### src/rtl/anubis_link_defs.sv
// Shared definitions for the Anubis Cmod A7 serial link (receive and transmit).
// Contents: frame geometry, mode-bit encodings, link FSM state encoding and
// the default mid-frame timeout (100 ms at 12 MHz).
package anubis_link_defs;

    localparam int DATA_W_DEF  = 128;
    localparam int KEY_W_DEF   = 128;
    localparam int FRAME_BITS  = 1 + DATA_W_DEF + KEY_W_DEF;   // 257
    localparam int CNT_W_DEF   = 9;
    localparam int TIMEOUT_DEF = 1200000;

    localparam logic MODE_ENC = 1'b1;
    localparam logic MODE_DEC = 1'b0;

    typedef enum logic [1:0] {
        IDLE    = 2'd0,
        WAIT_HI = 2'd1,
        WAIT_LO = 2'd2,
        DONE    = 2'd3
    } link_state_t;

endpackage

### src/rtl/anubis_serial_rx_if.sv
// Link bundle between the remote serial sender, the receive stage and the
// cipher-core register stage.
//   rxd, req_in, ack_out      : bit-serial 4-phase req/ack transfer
//   data_out, key_out, encrypt: parallel frame contents
//   ready, take               : frame hand-over to the consumer
// slave  = receive stage view, master = sender/consumer view.
interface anubis_serial_rx_if #(
    parameter int DATA_W = 128,
    parameter int KEY_W  = 128
);
    logic              rxd;
    logic              req_in;
    logic              ack_out;
    logic [DATA_W-1:0] data_out;
    logic [KEY_W-1:0]  key_out;
    logic              encrypt;
    logic              ready;
    logic              take;

    modport slave (
        input  rxd, req_in, take,
        output ack_out, data_out, key_out, encrypt, ready
    );

    modport master (
        output rxd, req_in, take,
        input  ack_out, data_out, key_out, encrypt, ready
    );
endinterface

### src/rtl/sync_2ff.sv
// Two-flop synchroniser for asynchronous level inputs.
//   clk     : destination clock
//   reset_b : asynchronous active-low reset, clears both stages
//   d       : asynchronous inputs
//   q       : inputs synchronised to clk (2-cycle latency)
module sync_2ff #(
    parameter int W = 1
) (
    input  logic         clk,
    input  logic         reset_b,
    input  logic [W-1:0] d,
    output logic [W-1:0] q
);
    logic [W-1:0] meta_reg;
    logic [W-1:0] sync_reg;

    always_ff @(posedge clk or negedge reset_b) begin
        if (!reset_b) begin
            meta_reg <= '0;
            sync_reg <= '0;
        end else begin
            meta_reg <= d;
            sync_reg <= meta_reg;
        end
    end

    assign q = sync_reg;
endmodule

### src/rtl/anubis_serial_rx.sv
// Anubis serial receive stage: deserialises one request frame (mode bit,
// data block, key, MSB first) sent bit-serially over a 4-phase req/ack
// handshake and presents it in parallel with a ready/take hand-over.
//   clk, reset_b : system clock, asynchronous active-low reset
//   enable       : permits the start of a new frame (sampled in IDLE only)
//   busy         : a frame is in progress
//   frame_err    : one-cycle pulse when a stalled frame is aborted
//   link         : serial handshake and parallel frame outputs (slave side)
module anubis_serial_rx
    import anubis_link_defs::*;
#(
    parameter int DATA_W         = DATA_W_DEF,
    parameter int KEY_W          = KEY_W_DEF,
    parameter int CNT_W          = CNT_W_DEF,
    parameter int TIMEOUT_CYCLES = TIMEOUT_DEF
) (
    input  logic                clk,
    input  logic                reset_b,
    input  logic                enable,
    output logic                busy,
    output logic                frame_err,
    anubis_serial_rx_if.slave   link
);
    localparam int FRM_W = 1 + DATA_W + KEY_W;
    localparam int TMO_W = $clog2(TIMEOUT_CYCLES + 1);
    localparam logic [CNT_W-1:0] LAST_BIT = CNT_W'(FRM_W - 1);
    localparam logic [TMO_W-1:0] TMO_LAST = TMO_W'(TIMEOUT_CYCLES - 1);

    logic [1:0] sync_q;
    logic       rxd_s;
    logic       req_s;

    sync_2ff #(.W(2)) u_sync (
        .clk     (clk),
        .reset_b (reset_b),
        .d       ({link.rxd, link.req_in}),
        .q       (sync_q)
    );
    assign rxd_s = sync_q[1];
    assign req_s = sync_q[0];

    link_state_t       state_reg, state_next;
    logic [CNT_W-1:0]  cnt_reg,   cnt_next;
    logic [TMO_W-1:0]  tmo_reg,   tmo_next;
    logic [FRM_W-1:0]  shift_reg, shift_next;
    logic              ack_reg,   ack_next;
    logic              ready_reg, ready_next;
    logic [DATA_W-1:0] data_reg,  data_next;
    logic [KEY_W-1:0]  key_reg,   key_next;
    logic              enc_reg,   enc_next;
    logic              err_reg,   err_next;
    logic              abort;

    always_ff @(posedge clk or negedge reset_b) begin
        if (!reset_b) begin
            state_reg <= IDLE;
            cnt_reg   <= '0;
            tmo_reg   <= '0;
            shift_reg <= '0;
            ack_reg   <= 1'b0;
            ready_reg <= 1'b0;
            data_reg  <= '0;
            key_reg   <= '0;
            enc_reg   <= 1'b0;
            err_reg   <= 1'b0;
        end else begin
            state_reg <= state_next;
            cnt_reg   <= cnt_next;
            tmo_reg   <= tmo_next;
            shift_reg <= shift_next;
            ack_reg   <= ack_next;
            ready_reg <= ready_next;
            data_reg  <= data_next;
            key_reg   <= key_next;
            enc_reg   <= enc_next;
            err_reg   <= err_next;
        end
    end

    always_comb begin
        state_next = state_reg;
        cnt_next   = cnt_reg;
        tmo_next   = '0;            // any state change clears the timer
        shift_next = shift_reg;
        ack_next   = ack_reg;
        ready_next = ready_reg;
        data_next  = data_reg;
        key_next   = key_reg;
        enc_next   = enc_reg;
        err_next   = 1'b0;
        abort      = 1'b0;

        case (state_reg)
            IDLE: begin
                if (enable) state_next = WAIT_HI;
            end
            WAIT_HI: begin
                if (req_s) begin
                    shift_next = {shift_reg[FRM_W-2:0], rxd_s};
                    ack_next   = 1'b1;
                    state_next = WAIT_LO;
                end else if (cnt_reg != '0) begin
                    // Waiting for the first bit of a frame never times out.
                    if (tmo_reg == TMO_LAST) abort = 1'b1;
                    else                     tmo_next = tmo_reg + TMO_W'(1);
                end
            end
            WAIT_LO: begin
                if (!req_s) begin
                    ack_next = 1'b0;
                    cnt_next = cnt_reg + CNT_W'(1);
                    if (cnt_reg == LAST_BIT) begin
                        // Shift register now holds mode, data, key (MSB first).
                        state_next = DONE;
                        data_next  = shift_reg[FRM_W-2 -: DATA_W];
                        key_next   = shift_reg[KEY_W-1:0];
                        enc_next   = (shift_reg[FRM_W-1] == MODE_ENC);
                    end else begin
                        state_next = WAIT_HI;
                    end
                end else if (tmo_reg == TMO_LAST) begin
                    abort = 1'b1;
                end else begin
                    tmo_next = tmo_reg + TMO_W'(1);
                end
            end
            DONE: begin
                // ready follows one cycle after the outputs are loaded, so the
                // consumer never sees ready with stale data. Any req activity
                // here stays pending in the synchroniser until WAIT_HI.
                if (link.take) begin
                    ready_next = 1'b0;
                    cnt_next   = '0;
                    state_next = IDLE;
                end else begin
                    ready_next = 1'b1;
                end
            end
            default: state_next = IDLE;
        endcase

        if (abort) begin
            err_next   = 1'b1;
            ack_next   = 1'b0;
            cnt_next   = '0;
            shift_next = '0;
            state_next = IDLE;
        end
    end

    assign busy          = ((state_reg == WAIT_HI) && (cnt_reg != '0)) || (state_reg == WAIT_LO);
    assign frame_err     = err_reg;
    assign link.ack_out  = ack_reg;
    assign link.ready    = ready_reg;
    assign link.data_out = data_reg;
    assign link.key_out  = key_reg;
    assign link.encrypt  = enc_reg;
endmodule

### src/flat_wrapper.sv
// flat-port wrapper written by rule: the top's interface ports become plain ports
module anubis_serial_rx_flat import anubis_link_defs::*;
#(
    parameter int DATA_W         = DATA_W_DEF,
    parameter int KEY_W          = KEY_W_DEF,
    parameter int CNT_W          = CNT_W_DEF,
    parameter int TIMEOUT_CYCLES = TIMEOUT_DEF
)
  (clk, reset_b, enable, busy, frame_err, link_rxd, link_req_in, link_take, link_ack_out, link_data_out, link_key_out, link_encrypt, link_ready);
  anubis_serial_rx_if #(.DATA_W(DATA_W), .KEY_W(KEY_W)) link_i ();
  input  logic clk;
  input  logic reset_b;
  input  logic enable;
  output logic busy;
  output logic frame_err;
  input wire logic [$bits(link_i.rxd)-1:0] link_rxd;
  input wire logic [$bits(link_i.req_in)-1:0] link_req_in;
  input wire logic [$bits(link_i.take)-1:0] link_take;
  output wire logic [$bits(link_i.ack_out)-1:0] link_ack_out;
  output wire logic [$bits(link_i.data_out)-1:0] link_data_out;
  output wire logic [$bits(link_i.key_out)-1:0] link_key_out;
  output wire logic [$bits(link_i.encrypt)-1:0] link_encrypt;
  output wire logic [$bits(link_i.ready)-1:0] link_ready;
  assign link_i.rxd = link_rxd;
  assign link_i.req_in = link_req_in;
  assign link_i.take = link_take;
  assign link_ack_out = link_i.ack_out;
  assign link_data_out = link_i.data_out;
  assign link_key_out = link_i.key_out;
  assign link_encrypt = link_i.encrypt;
  assign link_ready = link_i.ready;
  anubis_serial_rx #(.DATA_W(DATA_W), .KEY_W(KEY_W), .CNT_W(CNT_W), .TIMEOUT_CYCLES(TIMEOUT_CYCLES)) u_core (.clk(clk), .reset_b(reset_b), .enable(enable), .busy(busy), .frame_err(frame_err), .link(link_i));
endmodule
### config.mk
export PLATFORM = ihp-sg13g2
export DESIGN_NAME = anubis_serial_rx_flat
export DESIGN_NICKNAME = d
export VERILOG_FILES = /design/src/rtl/anubis_link_defs.sv /design/src/rtl/anubis_serial_rx_if.sv /design/src/rtl/sync_2ff.sv /design/src/rtl/anubis_serial_rx.sv /design/src/flat_wrapper.sv
export SDC_FILE = /design/constraint.sdc
export NUM_CORES = 1
export LEC_CHECK = 0
export BUFFER_PORTS_ARGS = -buffer_cell sg13g2_buf_2
export CAP_MARGIN = 20
export CORE_MARGIN = 20
export CORE_UTILIZATION = 45
export CTS_CLUSTER_SIZE = 6
export DETAILED_ROUTE_END_ITERATION = 8
export PLACE_DENSITY_LB_ADDON = 0.2
export SLEW_MARGIN = 20
export SYNTH_ARGS = -nofsm -noshare
export SYNTH_HDL_FRONTEND = slang
export SYNTH_SLANG_ARGS = --single-unit
### constraint.sdc
create_clock -name clk -period 1.55 [get_ports clk]
set_clock_uncertainty 0.15 [all_clocks]
set_input_delay 0.155 -clock clk [delete_from_list [all_inputs] [get_ports clk]]
set_output_delay 0.155 -clock clk [all_outputs]
set_load 0.1 [all_outputs]
# Word-level counts from Yosys, hierarchy flattened
# Index checks and enable logic that the tools add are counted.
# word_totals
mem_count	0
rom_bits	0
in_bits	6
ram_bits	0
wordCells	67
ff_bits	553
out_inout_bits	261
latch_bits	0
# classes
n_mul	0
muxes	30
bitwise_logic	1
eq_ne	9
addsub	2
n_shift	0
order_cmp	0
div	0
reduce_logical	13
# ops
cell	n
$mux W257	3
$mux W21	4
$pmux W21 S2	1
$mux W9	3
$add A21 B1 Y21 const B	1
$eq A21 B21 Y1 const B	1
$pmux W9 S2	1
$mux W2	6
$ne A3 B2 Y1 const B	4
$add A9 B1 Y9 const B	1
$eq A9 B9 Y1 const B	1
$mux W1	9
$reduce_and A3 Y1	3
$reduce_bool A9 Y1	1
$pmux W2 S4	1
$reduce_bool A3 Y1	2
$eq A2 B2 Y1 const B	2
$pmux W1 S2	2
$reduce_and A4 Y1	1
$reduce_bool A2 Y1	2
$eq A2 B1 Y1 const B	1
$logic_not A2 Y1	1
$reduce_and A2 Y1	1
$logic_and A1 B1 Y1	1
2 further kinds	2

# Depth between registers and ports, before layout
# Gate-level depths: netlist (run 1).
# logic_depth
word_depth	7
ltp_mapped	11
ltp_nobuf	7

# Hierarchy
# A second synthesis (run 1) with hierarchy kept.
# unflattened
hier_cells	1873
area_unflattened_um2	40566.1
# modules_own_cells
module	n_inst	seq_area_each_um2	cells_each	area_per_inst_um2
anubis_serial_rx	1	26894.9	1869	40370.2
sync_2ff	1	196.0	4	196.0

# Least setup slack after synthesis (run 1)
# OpenSTA, ideal clock, no wires.
# synth_timing
kind	reg-to-reg
from	register u_core.tmo_reg[0]
to	register u_core.tmo_reg[20]
arrival_ns	1.301
n_path_buf	2
period_less_slack_ns	1.579
stages_incl_launch_ff	9
required_ns	1.271
path_slack_ns	-0.029
path_cell_list	dfrbpq_1 nand4_1 nor3_2 buf_8 and4_1 buf_4 nand4_1 or3_1 a21oi_2
# synth_between
elab_chain_len	5
# synth_rtl
element	line_no	source
start, declared	anubis_serial_rx.sv:44	logic [TMO_W-1:0] tmo_reg, tmo_next;
start signal, assigned	anubis_serial_rx.sv:69	tmo_reg <= tmo_next;
$add A21 B1 Y21 / $eq A21 B21 Y1 (equally long branches)	--	
$mux W21 (*)	anubis_serial_rx.sv:104, anubis_serial_rx.sv:121	
$mux W21	anubis_serial_rx.sv:102	end else if (cnt_reg != '0) begin
$mux W21	anubis_serial_rx.sv:98	if (req_s) begin
$pmux W21 S2 (*)	anubis_serial_rx.sv:93	case (state_reg)
named net u_core.tmo_next[20]	anubis_serial_rx.sv:44	
# Mark *: on every way through the listed nets, which the timed path passes. The rest lies on a longest branch.
# A chain may end at the register's enable or synchronous reset.

# Worst setup path in the final report (run 1)
# layout_timing
from	register u_core.cnt_reg[5]
to	register u_core.cnt_reg[7]
# layout_between
elab_chain_len	6
# layout_rtl
element	line_no	source
start, declared	anubis_serial_rx.sv:43	logic [CNT_W-1:0] cnt_reg, cnt_next;
start signal, assigned	anubis_serial_rx.sv:68	cnt_reg <= cnt_next;
branches (longest 6 deep; another with $add A9 B1 Y9)	--	
# Several ways; the timed one is not identified. The select of a mux whose other input is x is not followed.

==> impl_results.md, run 1 <==
* Status: complete, but fails checks
* Failing checks: max-fanout violations, negative setup slack
* Ratio of total power to cell area at 706 nW/um^2
* Final Setup Violations at 2
* CTS Sinks at 553
* Well-Tap Cells at 0
* Series of cell instances along the critical path: nor4_2 > and3_1 > buf_2 > buf_1 > buf_2 > nor2_2 > a21o_2 > buf_1 > o21ai_1 > mux2_1
* Nets@finish at roughly 2500
* Count of standard-cell rows at 79
* Number of top-level design ports at about 270
* Maximum operating frequency at approximately 630 MHz
* Post-placement setup slack at -0.0238 ns
* Cell with the most instances after synthesis: sg13g2_dfrbpq_1
* Non-Filler Cell Area, Final at 53400 um^2
* Clock root buffer: sg13g2_buf_16
* Setup slack after layout at -0.0259 ns
* Number of global-route vias before repair at between 15000 and 20000
* Share of Yosys cell area claimed by the top area cell type at 0.659
* Worst-path fanout max at 5
* Total half-perimeter wirelength after legalization and detailed placement at 57800 um
* Final Hold Violating Endpoints at 0
* Sequential-to-total area share from yosys stat at 0.659
* Total DRC errors in the routed layout at 0
* Net count after synthesis at about 1900
* Setup repair after global routing missed its margin: true
* Number of filler instances in the final layout at 4320
* Max stage delay on crit path at around 0.21 ns
* Number of vias per cell at 6.13
* Mapped Cells at 1888
* Synth unique cells at 36
* Kind of start point of the critical path: register
* Yosys synthesis warning count at 1
* Max-capacitance violation count at 0
* Data required, critical path at 1.63 ns
* Post-synthesis area per instance at 21.8 um^2
* Overall via count from detail_route at 15400
* Wire length of the first global-routing pass at ~120000 um
* Detail-routed net length per standard cell at 31.0 um
* Wirelength, routed at ~78000 um
* Die width at about 340 um
* First DRT Iteration DRCs at 635
* Time the worst path needs with I/O delays and setup at approximately 1.6 ns
* Die Area at 117000 um^2
* Pins over their fanout limit at 1
* Clock latency on the worst-skew pair at 0.34 ns
* Top post-synthesis cells by area: sg13g2_dfrbpq_1 (66%), sg13g2_mux2_1 (11%), sg13g2_nand2_1 (9.3%), sg13g2_a21oi_1 (5.9%), sg13g2_buf_8 (1.4%)
* Total global routing overflow at 0
* Clock input transition at the sequential cells of the worst setup and hold paths at 0.02 ns
* Main flop type after synthesis: sg13g2_dfrbpq_1
* Global-route usage over all layers at 0.0839
* Fraction of final layout cells with drive strength greater than 1 at 0.270
* Fin Hold WS at 0.0447 ns
* Crit path capture type: register
* Synthesized area at 41100 um^2
* Crit-path slowest cell: sg13g2_nor4_2
* Starting utilization of the core area at 0.456
* Relative slew slack at 0.889
* Fraction of the cycle the final worst path needs at 1.02
* Antenna violations before repair at 0
* Area leader, netlist: sg13g2_dfrbpq_1
* Number of port buffers at 266
* CTS tree: built
* Placer Congestion at roughly 0.53
* Largest register FFs at 257
* Total design power at 37.7 mW
* Total core area at 90200 um^2
* FF+latch count, synth at ~550
* Worst Tran Pin Value at ~0.28 ns
* Arrival time of the worst setup path at 1.65 ns
* Number of diodes at 0
* Worst VDD drop at 15600 uV
* Htree depth at 4
* Hold crit path type: register to register
* Standard cell area after detailed placement at 45600 um^2
* Worst Setup Path Type: register to register
* Maximum number of pins on one net before global-route repair at 17
* Vertical extent of the die at 342 um
* Most numerous cell types in the synthesized netlist: sg13g2_dfrbpq_1 (553), sg13g2_nand2_1 (525), sg13g2_a21oi_1 (269)
* Total iterations of the first detailed-routing run at 4
* Max Buffers Root-to-Sink at 3
* Count of final max-slew check failures at 0
* Number of nets still failing antenna checks after routing at 0
* Inserted Clock Buffers at 110
* Leakage at 2780 nW
* Layout Area Growth over Synthesis at 30.0%
[through the flow]
stage / setup TNS [ns] / instances / util
detailed placement: -0.980 / 2372 / 0.506
CTS: -0.0658 / 2504 / 0.566
global route: -5.39 / 2518 / 0.593
finish: -0.0283 / 2518 / 0.593
floorplan: 0 / 1888 / -
global placement: -0.00271 / 2370 / 0.505
[layout by cell type, fill, tap and decap left out, types with 3 or more instances in the layout]
master / synthesis / final
sg13g2_o21ai_1: 17 / 17
sg13g2_buf_1: 65 / 196
sg13g2_a21o_1: 4 / 3
sg13g2_buf_16: 2 / 161
sg13g2_or2_1: 3 / 3
sg13g2_nand3_1: 13 / 13
sg13g2_xnor2_1: 7 / 7
sg13g2_xor2_1: 12 / 12
sg13g2_buf_4: 5 / 29
sg13g2_dfrbpq_1: 553 / 550
sg13g2_dfrbpq_2: 0 / 3
sg13g2_nor4_2: 2 / 3
sg13g2_nor2_1: 33 / 31
sg13g2_dlygate4sd3_1: 0 / 5
sg13g2_nand2_1: 525 / 524
sg13g2_or3_1: 4 / 4
sg13g2_buf_8: 25 / 46
sg13g2_nor3_1: 3 / 3
sg13g2_nand4_1: 9 / 9
sg13g2_a22oi_1: 4 / 4
sg13g2_inv_1: 14 / 14
sg13g2_mux2_1: 259 / 259
sg13g2_and2_1: 5 / 4
sg13g2_buf_2: 34 / 322
sg13g2_a21oi_1: 269 / 166
sg13g2_a21oi_2: 1 / 104
[what timing repair did]
item                                   4_1_cts  5_1_grt
pin swaps                                    6       12
setup endpoints to repair                  132      472
endpoints found under the hold margin        6        0
gates resized for setup                     23      270
hold buffers                                 5        0
setup buffers                               12       17
[final cells by class]
| class | count | area [um^2] | area share |
|---|---|---|---|
| Clock buffer | 113 | 5130 | 0.0959 |
| Clock inverter | 2 | 16.3 | 0.000306 |
| Inverter | 15 | 88.9 | 0.00166 |
| Multi-Input combinational cell | 1189 | 13000 | 0.243 |
| Sequential cell | 553 | 27100 | 0.507 |
| Timing Repair Buffer | 646 | 8110 | 0.152 |
[path summary, 6_finish.rpt]
check / cells after the start / start / slack (ns) / to
worst max-delay path: 10 / u_core.cnt_reg[5]$_DFFE_PN0P_ / -0.03 / u_core.cnt_reg[7]$_DFFE_PN0P_
worst min-delay path: 0 / u_core.u_sync.meta_reg[0]$_DFF_PN0_ / 0.04 / u_core.u_sync.q[0]$_DFF_PN0_
worst max register to register: 10 / u_core.cnt_reg[5]$_DFFE_PN0P_ / -0.03 / u_core.cnt_reg[7]$_DFFE_PN0P_
worst min register to register: 0 / u_core.u_sync.meta_reg[0]$_DFF_PN0_ / 0.04 / u_core.u_sync.q[0]$_DFF_PN0_
max in group asynchronous: 5 / reset_b / 0.23 / u_core.link.data_out[94]$_DFFE_PN0P_
min in group asynchronous: 2 / reset_b / 0.40 / u_core.link.data_out[61]$_DFFE_PN0P_
[power by group]
| group | internal [mW] | switching [mW] | total [mW] |
|---|---|---|---|
| combinational | 0.936 | 1.65 | 2.59 |
| clock | 10.6 | 4.64 | 15.2 |
| sequential | 19.8 | 0.180 | 19.9 |
[metal layers]
layer,wire [um],up-vias,part of all wire,global-route usage
Metal5,0,-,0,0
Metal4,848,0,0.011,0
Metal3,35500,150,0.46,0.140
Metal2,41600,7195,0.53,0.201
Metal1,-,8079,-,-
[worst max-delay path: cells and delay by family, from the launching register on]
kind | cells | cell delay (ns)
AO/OA/AOI/OAI | 2 | 0.27
buffers and inverters | 4 | 0.32
flip-flops | 1 | 0.19
multiplexers | 1 | 0.11
AND/OR/NAND/NOR | 3 | 0.43
[logic make-up after synthesis]
logic type	after synthesis	share of synthesized area
AO/OA/AOI/OAI	296	0.0661
XOR/XNOR	19	0.00671
buffers and inverters	146	0.0393
flip-flops	553	0.659
multiplexers	260	0.115
AND/OR/NAND/NOR	614	0.113
Note: power is estimated with default switching activity, not from simulation.
==> inputs of run 2 (changes only) <==
--- a/config.mk
+++ b/config.mk
@@ -11,7 +11,8 @@
 export CORE_UTILIZATION = 45
 export CTS_CLUSTER_SIZE = 6
 export DETAILED_ROUTE_END_ITERATION = 8
-export PLACE_DENSITY_LB_ADDON = 0.2
+export HOLD_SLACK_MARGIN = 0.1
+export PLACE_DENSITY = 0.7
 export SLEW_MARGIN = 20
 export SYNTH_ARGS = -nofsm -noshare
 export SYNTH_HDL_FRONTEND = slang
==> impl_results.md, run 2 (synthesis results as in run 1) <==
* Status: complete, but fails checks
* Count of standard-cell rows at 79 (unchanged)
* Layout Area Growth over Synthesis at 27.4%
* Arrival time of the worst setup path at 1.76 ns (+0.11 ns)
* Placer Congestion at 0.535 (+0.68%)
* CTS Sinks at 553 (unchanged)
* Leakage at 2830 nW (+1.6%)
* Count of final max-slew check failures at 0 (unchanged)
* Wirelength, routed at 76800 um (-1.5%)
* Total iterations of the first detailed-routing run at 4 (unchanged)
* Most frequent cells in the layout: sg13g2_dfrbpq_1 (549), sg13g2_nand2_1 (523), sg13g2_buf_2 (328), sg13g2_a21oi_1 (263), sg13g2_mux2_1 (259)
* Length in cells of the worst reg-to-reg path at 9 (-1)
* Total core area at 90200 um^2 (unchanged)
* Data required, critical path at 1.65 ns (+0.02 ns)
* Max stage delay on crit path at 0.23 ns (+0.02 ns)
* Post-placement setup slack at -0.192 ns (-0.168 ns)
* Fraction of the cycle the final worst path needs at 1.07 (+0.0500)
* Largest register FFs at 257 (unchanged)
* Global-route usage over all layers at 0.0846 (+0.000724)
* Cell family with the largest share of critical-path delay: simple AND/OR/NAND/NOR gates
* Series of cell instances along the critical path: nor4_2 > buf_1 > nand4_1 > or2_2 > buf_16 > buf_4 > buf_8 > buf_4 > mux2_1
* Clock input transition at the sequential cells of the worst setup and hold paths at 0.02 ns (about the same)
* Number of global-route vias before repair at 16600 (+1.9%)
* Worst Setup Path Type: register to register
* Fin Hold WS at 0.135 ns (+0.0899 ns)
* Worst VDD drop at 17300 uV (+11%)
* Post-Layout Cell Count at 2539 (+0.83%)
* Net switching component of the power at 6.41 mW (-0.93%)
* Worst-path fanout max at 7 (+2)
* CTS tree: built
* Fraction of final layout cells with drive strength greater than 1 at 0.228 (-0.0416)
* Overall via count from detail_route at 15700 (+1.5%)
* Critical R2R Launch: u_core.cnt_reg[5]$_DFFE_PN0P_
* Leading cell type in the layout, fill and taps excluded: sg13g2_dfrbpq_1
* Vertical extent of the die at 342 um (unchanged)
* Fraction of power consumed by the clock network at 0.404 (about the same)
* Clock latency on the worst-skew pair at 0.38 ns (+0.04 ns)
* Detail-routed net length per standard cell at 30.2 um (-2.4%)
* Number of filler instances in the final layout at 4310 (-0.23%)
* Destination of the worst register-to-register timing path: u_core.link.key_out[23]$_DFFE_PN0P_
* Hold crit path type: register to register
* Worst Tran Pin Value at 0.272 ns (-0.00517 ns)
* First DRT Iteration DRCs at 591 (-6.9%)
* Number of port buffers at 266 (unchanged)
* Total global routing overflow at 0 (unchanged)
* Max Buffers Root-to-Sink at 3 (unchanged)
* Maximum operating frequency at 605 MHz (-4.7%)
* Instance count on the critical path at 9 (-1)
* Post-layout util at 0.581 (-0.0115)
* Crit-path slowest cell: sg13g2_or2_2
* Relative slew slack at 0.892 (+0.00206)
* Number of placed instances, taps included at 2384 (+0.51%)
* Total design power at 37.6 mW (-0.35%)
* Total half-perimeter wirelength after legalization and detailed placement at 57100 um (-1.2%)
* Failing checks: max-fanout violations, negative setup slack
* Setup slack after layout at -0.103 ns (-0.0775 ns)
* Die Area at 117000 um^2 (unchanged)
* Crit path capture type: register
* Starting utilization of the core area at 0.456 (unchanged)
* Worst setup slack for register-to-register paths at -0.10 ns (-0.08 ns)
* Setup repair after global routing missed its margin: true
* Setup TNS at -8.11 ns (-8.08 ns)
* Die width at 342 um (unchanged)
* Ratio of total power to cell area at 718 nW/um^2 (+1.6%)
* Portion of total power attributed to sequential cells at 0.530 (+0.002)
* Crit path buffers/inverters at 5 (+1)
* Relative contribution of combinational cells to total power at 0.066 (-0.003)
* Crit-path most repeated cell: sg13g2_buf_4
* Standard cell area after detailed placement at 45900 um^2 (+0.81%)
* Non-Filler Cell Area, Final at 52400 um^2 (-1.9%)
* Kind of start point of the critical path: register
* Final Setup Violations at 143 (+141)
* Inserted Clock Buffers at 110 (unchanged)
* Nets@finish at 2542 (+0.83%)
* Pint at 31.2 mW (-0.23%)
* Wire length of the first global-routing pass at 118000 um (+1.4%)
* Switching share of total power at 0.170 (-0.000995)
* Well-Tap Cells at 0 (unchanged)
* Maximum number of pins on one net before global-route repair at 17 (unchanged)
* Pins over their fanout limit at 1 (unchanged)
* Number of top-level design ports at 267 (unchanged)
* Number of diodes at 0 (unchanged)
* Antenna violations before repair at 0 (unchanged)
* First element of the critical path: u_core.cnt_reg[5]$_DFFE_PN0P_
* Time the worst path needs with I/O delays and setup at 1.65 ns (+0.0775 ns)
* Number of vias per cell at 6.17 (+0.66%)
* Htree depth at 4 (unchanged)
* Clock root buffer: sg13g2_buf_16
* Max-capacitance violation count at 0 (unchanged)
* Endpoint of the worst setup timing path: u_core.link.key_out[23]$_DFFE_PN0P_
* Total DRC errors in the routed layout at 0 (unchanged)
* Final Hold Violating Endpoints at 0 (unchanged)
* Number of nets still failing antenna checks after routing at 0 (unchanged)
run 2: power groups by stage:
stage / Sequential, mW / Clock [mW] / Combinational, mW
final: 19.9 / 15.2 / 2.49
after global routing: 19.9 / 15.9 / 2.72
after CTS: 19.9 / 15.3 / 2.46
after detailed placement: 20.1 / 0 / 2.36
after global placement: 20.1 / 0 / 2.30
after floorplan: 20.1 / 0 / 1.20
run 2: layer usage:
layer | routed length, um | track usage
Metal2 | 41900 | 0.210
Metal3 | 33900 | 0.135
Metal4 | 875 | 0.000653
Metal5 | 0 | 0
run 2: worst min path at each step:
stage                                         from                                   end  slack [ns]  cells past startpoint
5_1_grt          u_core.shift_reg[125]$_DFFE_PN0P_  u_core.link.key_out[125]$_DFFE_PN0P_        0.12                      1
3_3_place_gp   u_core.u_sync.meta_reg[0]$_DFF_PN0_          u_core.u_sync.q[0]$_DFF_PN0_        0.03                      0
6_report              u_core.u_sync.q[1]$_DFF_PN0_       u_core.shift_reg[0]$_DFFE_PN0P_        0.13                      2
2_1_floorplan  u_core.u_sync.meta_reg[0]$_DFF_PN0_          u_core.u_sync.q[0]$_DFF_PN0_        0.03                      0
3_5_place_dp   u_core.u_sync.meta_reg[1]$_DFF_PN0_          u_core.u_sync.q[1]$_DFF_PN0_        0.04                      0
4_1_cts                                    reset_b      u_core.shift_reg[27]$_DFFE_PN0P_        0.13                      2
run 2: worst min-delay path, stage by stage, from the launching register on:
cell	delay, ns
sg13g2_dfrbpq_1	0.16
sg13g2_nand2_1	0.03
sg13g2_a21oi_1	0.05
run 2: final cells by class:
type,count,area (um^2),area share
multi-input cells,1189,12500,0.238
flip-flops and latches,553,27100,0.517
repair buffers,667,7570,0.144
clock inverters,2,16.3,0.000312
inverters,15,87.1,0.00166
clock buffers,113,5130,0.0978
run 2: repair_timing:
action / in CTS / in global routing
hold buffers: 8 / 4
resized for setup: 64 / 36
endpoints found under the setup margin: 207 / 92
pin swaps: 8 / 18
endpoints found under the hold margin: 9 / 48
setup buffers: 15 / 15
==> inputs of run 3 (changes only) <==
--- a/config.mk
+++ b/config.mk
@@ -7,6 +7,7 @@
 export LEC_CHECK = 0
 export BUFFER_PORTS_ARGS = -buffer_cell sg13g2_buf_2
 export CAP_MARGIN = 20
+export CORE_ASPECT_RATIO = 1.25
 export CORE_MARGIN = 20
 export CORE_UTILIZATION = 45
 export CTS_CLUSTER_SIZE = 6
==> constraint.sdc (replaced) <==
create_clock -name clk -period 1.55 [get_ports clk]
set_clock_uncertainty 0.15 [all_clocks]
set_input_delay 0.155 -clock clk [delete_from_list [all_inputs] [get_ports clk]]
set_output_delay 0.155 -clock clk [all_outputs]
set_load 0.005 [all_outputs]
==> impl_results.md, run 3 (synthesis results as in run 1) <==
* Well-Tap Cells at 0 (unchanged)
* First element of the critical path: u_core.cnt_reg[3]$_DFFE_PN0P_
* Data required, critical path at 1.60 ns (-0.05 ns)
* Overall via count from detail_route at 15500 (-0.89%)
* CTS Sinks at 553 (unchanged)
* Clock latency on the worst-skew pair at 0.33 ns (-0.05 ns)
* Number of placed instances, taps included at 2374 (-0.42%)
* Total design power at 37.5 mW (-0.35%)
* Count of standard-cell rows at 88 (+11%)
* Clock input transition at the sequential cells of the worst setup and hold paths at 0.02 ns (about the same)
* Worst setup slack for register-to-register paths at 0.02 ns (+0.12 ns)
* Worst-path fanout max at 8 (+1)
* Fin Hold WS at 0.127 ns (-0.00798 ns)
* Final Setup Violations at 0 (-100%)
* Nets@finish at 2515 (-1.1%)
* Total DRC errors in the routed layout at 0 (unchanged)
* Leading cell type in the layout, fill and taps excluded: sg13g2_dfrbpq_1
* Post-Layout Cell Count at 2512 (-1.1%)
* Number of vias per cell at 6.18 (+0.18%)
* Post-placement setup slack at 0.00523 ns (+0.197 ns)
* Relative slew slack at 0.889 (-0.00230)
* Setup slack after layout at 0.0200 ns (+0.123 ns)
* Wire length of the first global-routing pass at 120000 um (+1.3%)
* Largest register FFs at 257 (unchanged)
* Htree depth at 4 (unchanged)
* Maximum number of pins on one net before global-route repair at 17 (unchanged)
* Total core area at 89700 um^2 (-0.47%)
* Inserted Clock Buffers at 110 (unchanged)
* Number of top-level design ports at 267 (unchanged)
* Status: complete, but fails checks
* Kind of start point of the critical path: register
* Metal4 GRT Util at 0.000762 (+0.000110)
* Layout Area Growth over Synthesis at 25.8%
* Total global routing overflow at 0 (unchanged)
* Starting utilization of the core area at 0.458 (+0.00217)
* Non-Filler Cell Area, Final at 51700 um^2 (-1.3%)
* Antenna violations before repair at 0 (unchanged)
* Fraction of final layout cells with drive strength greater than 1 at 0.229 (about the same)
* Setup TNS at 0 ns (+8.11 ns)
* Placer Congestion at 0.572 (+6.8%)
* Series of cell instances along the critical path: nor4_2 > buf_2 > nand4_1 > or2_1 > buf_8 > buf_8 > buf_2 > mux2_1
* CTS tree: built
* Worst Tran Pin Value at 0.278 ns (+0.00576 ns)
* Hold crit path type: register to register
* Fraction of the cycle the final worst path needs at 0.987 (-0.0796)
* Die Area at 117000 um^2 (+0.13%)
* Crit path capture type: register
* Time the worst path needs with I/O delays and setup at 1.53 ns (-0.123 ns)
* Post-layout util at 0.576 (-0.00480)
* Total iterations of the first detailed-routing run at 5 (+1)
* Worst VDD drop at 14200 uV (-18%)
* First DRT Iteration DRCs at 700 (+18%)
* Max Buffers Root-to-Sink at 3 (unchanged)
* Failing checks: max-fanout violations
* Endpoint of the worst setup timing path: u_core.link.data_out[80]$_DFFE_PN0P_
* Die width at 310 um (-9.3%)
* Wirelength, routed at 78300 um (+2.0%)
* Max stage delay on crit path at 0.19 ns (-0.04 ns)
* Count of final max-slew check failures at 0 (unchanged)
* Destination of the worst register-to-register timing path: u_core.link.data_out[80]$_DFFE_PN0P_
* Arrival time of the worst setup path at 1.58 ns (-0.18 ns)
* Metal2 usage in global routing at 0.195 (-0.0151)
* Clock root buffer: sg13g2_buf_16
* Leakage at 2840 nW (+0.47%)
* Vertical extent of the die at 378 um (+10%)
* Pins over their fanout limit at 1 (unchanged)
* Number of nets still failing antenna checks after routing at 0 (unchanged)
* Most frequent cells in the layout: sg13g2_dfrbpq_1 (552), sg13g2_nand2_1 (525), sg13g2_buf_2 (349), sg13g2_a21oi_1 (263), sg13g2_mux2_1 (259)
* Ratio of total power to cell area at 725 nW/um^2 (+0.96%)
* Final Hold Violating Endpoints at 0 (unchanged)
* Worst Setup Path Type: register to register
* Global-route usage over all layers at 0.0852 (+0.000576)
* Number of global-route vias before repair at 16500 (-0.14%)
* Maximum operating frequency at 654 MHz (+8.1%)
* Detail-routed net length per standard cell at 31.2 um (+3.1%)
* Max-capacitance violation count at 0 (unchanged)
* Metal3 usage in global routing at 0.149 (+0.0140)
* Layer carrying the most global-route usage: Metal2
* Number of port buffers at 266 (unchanged)
* Standard cell area after detailed placement at 45500 um^2 (-1.0%)
* Number of diodes at 0 (unchanged)
* Setup repair after global routing missed its margin: true
* Crit-path slowest cell: sg13g2_dfrbpq_2
* Critical R2R Launch: u_core.cnt_reg[3]$_DFFE_PN0P_
* Length in cells of the worst reg-to-reg path at 8 (-1)
* Total half-perimeter wirelength after legalization and detailed placement at 58500 um (+2.3%)
==> run 3: changes by cell type in the layout (fill, tap and decap cells not counted), moves of 2 or more <==
cell | previous run | this run
sg13g2_buf_1 | 218 | 193
sg13g2_buf_2 | 328 | 349
sg13g2_buf_16 | 135 | 127
sg13g2_buf_8 | 61 | 54
sg13g2_dlygate4sd3_1 | 12 | 6
sg13g2_dfrbpq_1 | 549 | 552
sg13g2_dfrbpq_2 | 4 | 1
sg13g2_buf_4 | 26 | 24
sg13g2_nand2_1 | 523 | 525
sg13g2_nand2_2 | 3 | 1
sg13g2_nor2_1 | 30 | 32
sg13g2_nor2_2 | 3 | 1
==> run 3: how the worst min path moves through the flow <==
stage / to / cells past startpoint / slack [ns] / start
detailed placement: u_core.u_sync.q[1]$_DFF_PN0_ / 0 / 0.03 / u_core.u_sync.meta_reg[1]$_DFF_PN0_
floorplan: u_core.u_sync.q[0]$_DFF_PN0_ / 0 / 0.03 / u_core.u_sync.meta_reg[0]$_DFF_PN0_
finish: u_core.shift_reg[0]$_DFFE_PN0P_ / 2 / 0.13 / u_core.u_sync.q[1]$_DFF_PN0_
global placement: u_core.u_sync.q[1]$_DFF_PN0_ / 0 / 0.03 / u_core.u_sync.meta_reg[1]$_DFF_PN0_
global route: u_core.u_sync.meta_reg[0]$_DFF_PN0_ / 2 / 0.12 / link_req_in
CTS: u_core.u_sync.meta_reg[1]$_DFF_PN0_ / 2 / 0.12 / link_rxd
==> run 3: repair_timing <==
item | in CTS | in global routing
hold buffers | 6 | 0
setup buffers | 2 | 16
pin swaps | 5 | 12
resized for setup | 10 | 105
hold endpoints to repair | 7 | 0
setup endpoints to repair | 6 | 388
==> run 3: critical path: cells and delay by family, from the launching register on <==
family,cells,cell delay (ns)
simple gates,3,0.46
mux,1,0.14
buf+inv,4,0.44
flops,1,0.19
==> run 3: power breakdown <==
part	internal (mW)	switching, mW	total (mW)
sequential	19.8	0.170	19.9
combinational	0.898	1.46	2.36
clock	10.6	4.61	15.2
total	31.2	6.25	37.5
==> run 3: routing by layer <==
metal / vias to the layer above / routed length [um]
Metal5: - / 50
Metal4: 2 / 1080
Metal3: 189 / 38000
Metal2: 7265 / 39200
Metal1: 8061 / -
==> run 3: final cells by class <==
class	instances	area, um^2
clock buffers	113	5130
repair buffers	640	6920
flip-flops and latches	553	27100
multi-input cells	1189	12500
inverters	15	83.5
clock inverters	2	16.3
fillers	4250	38000
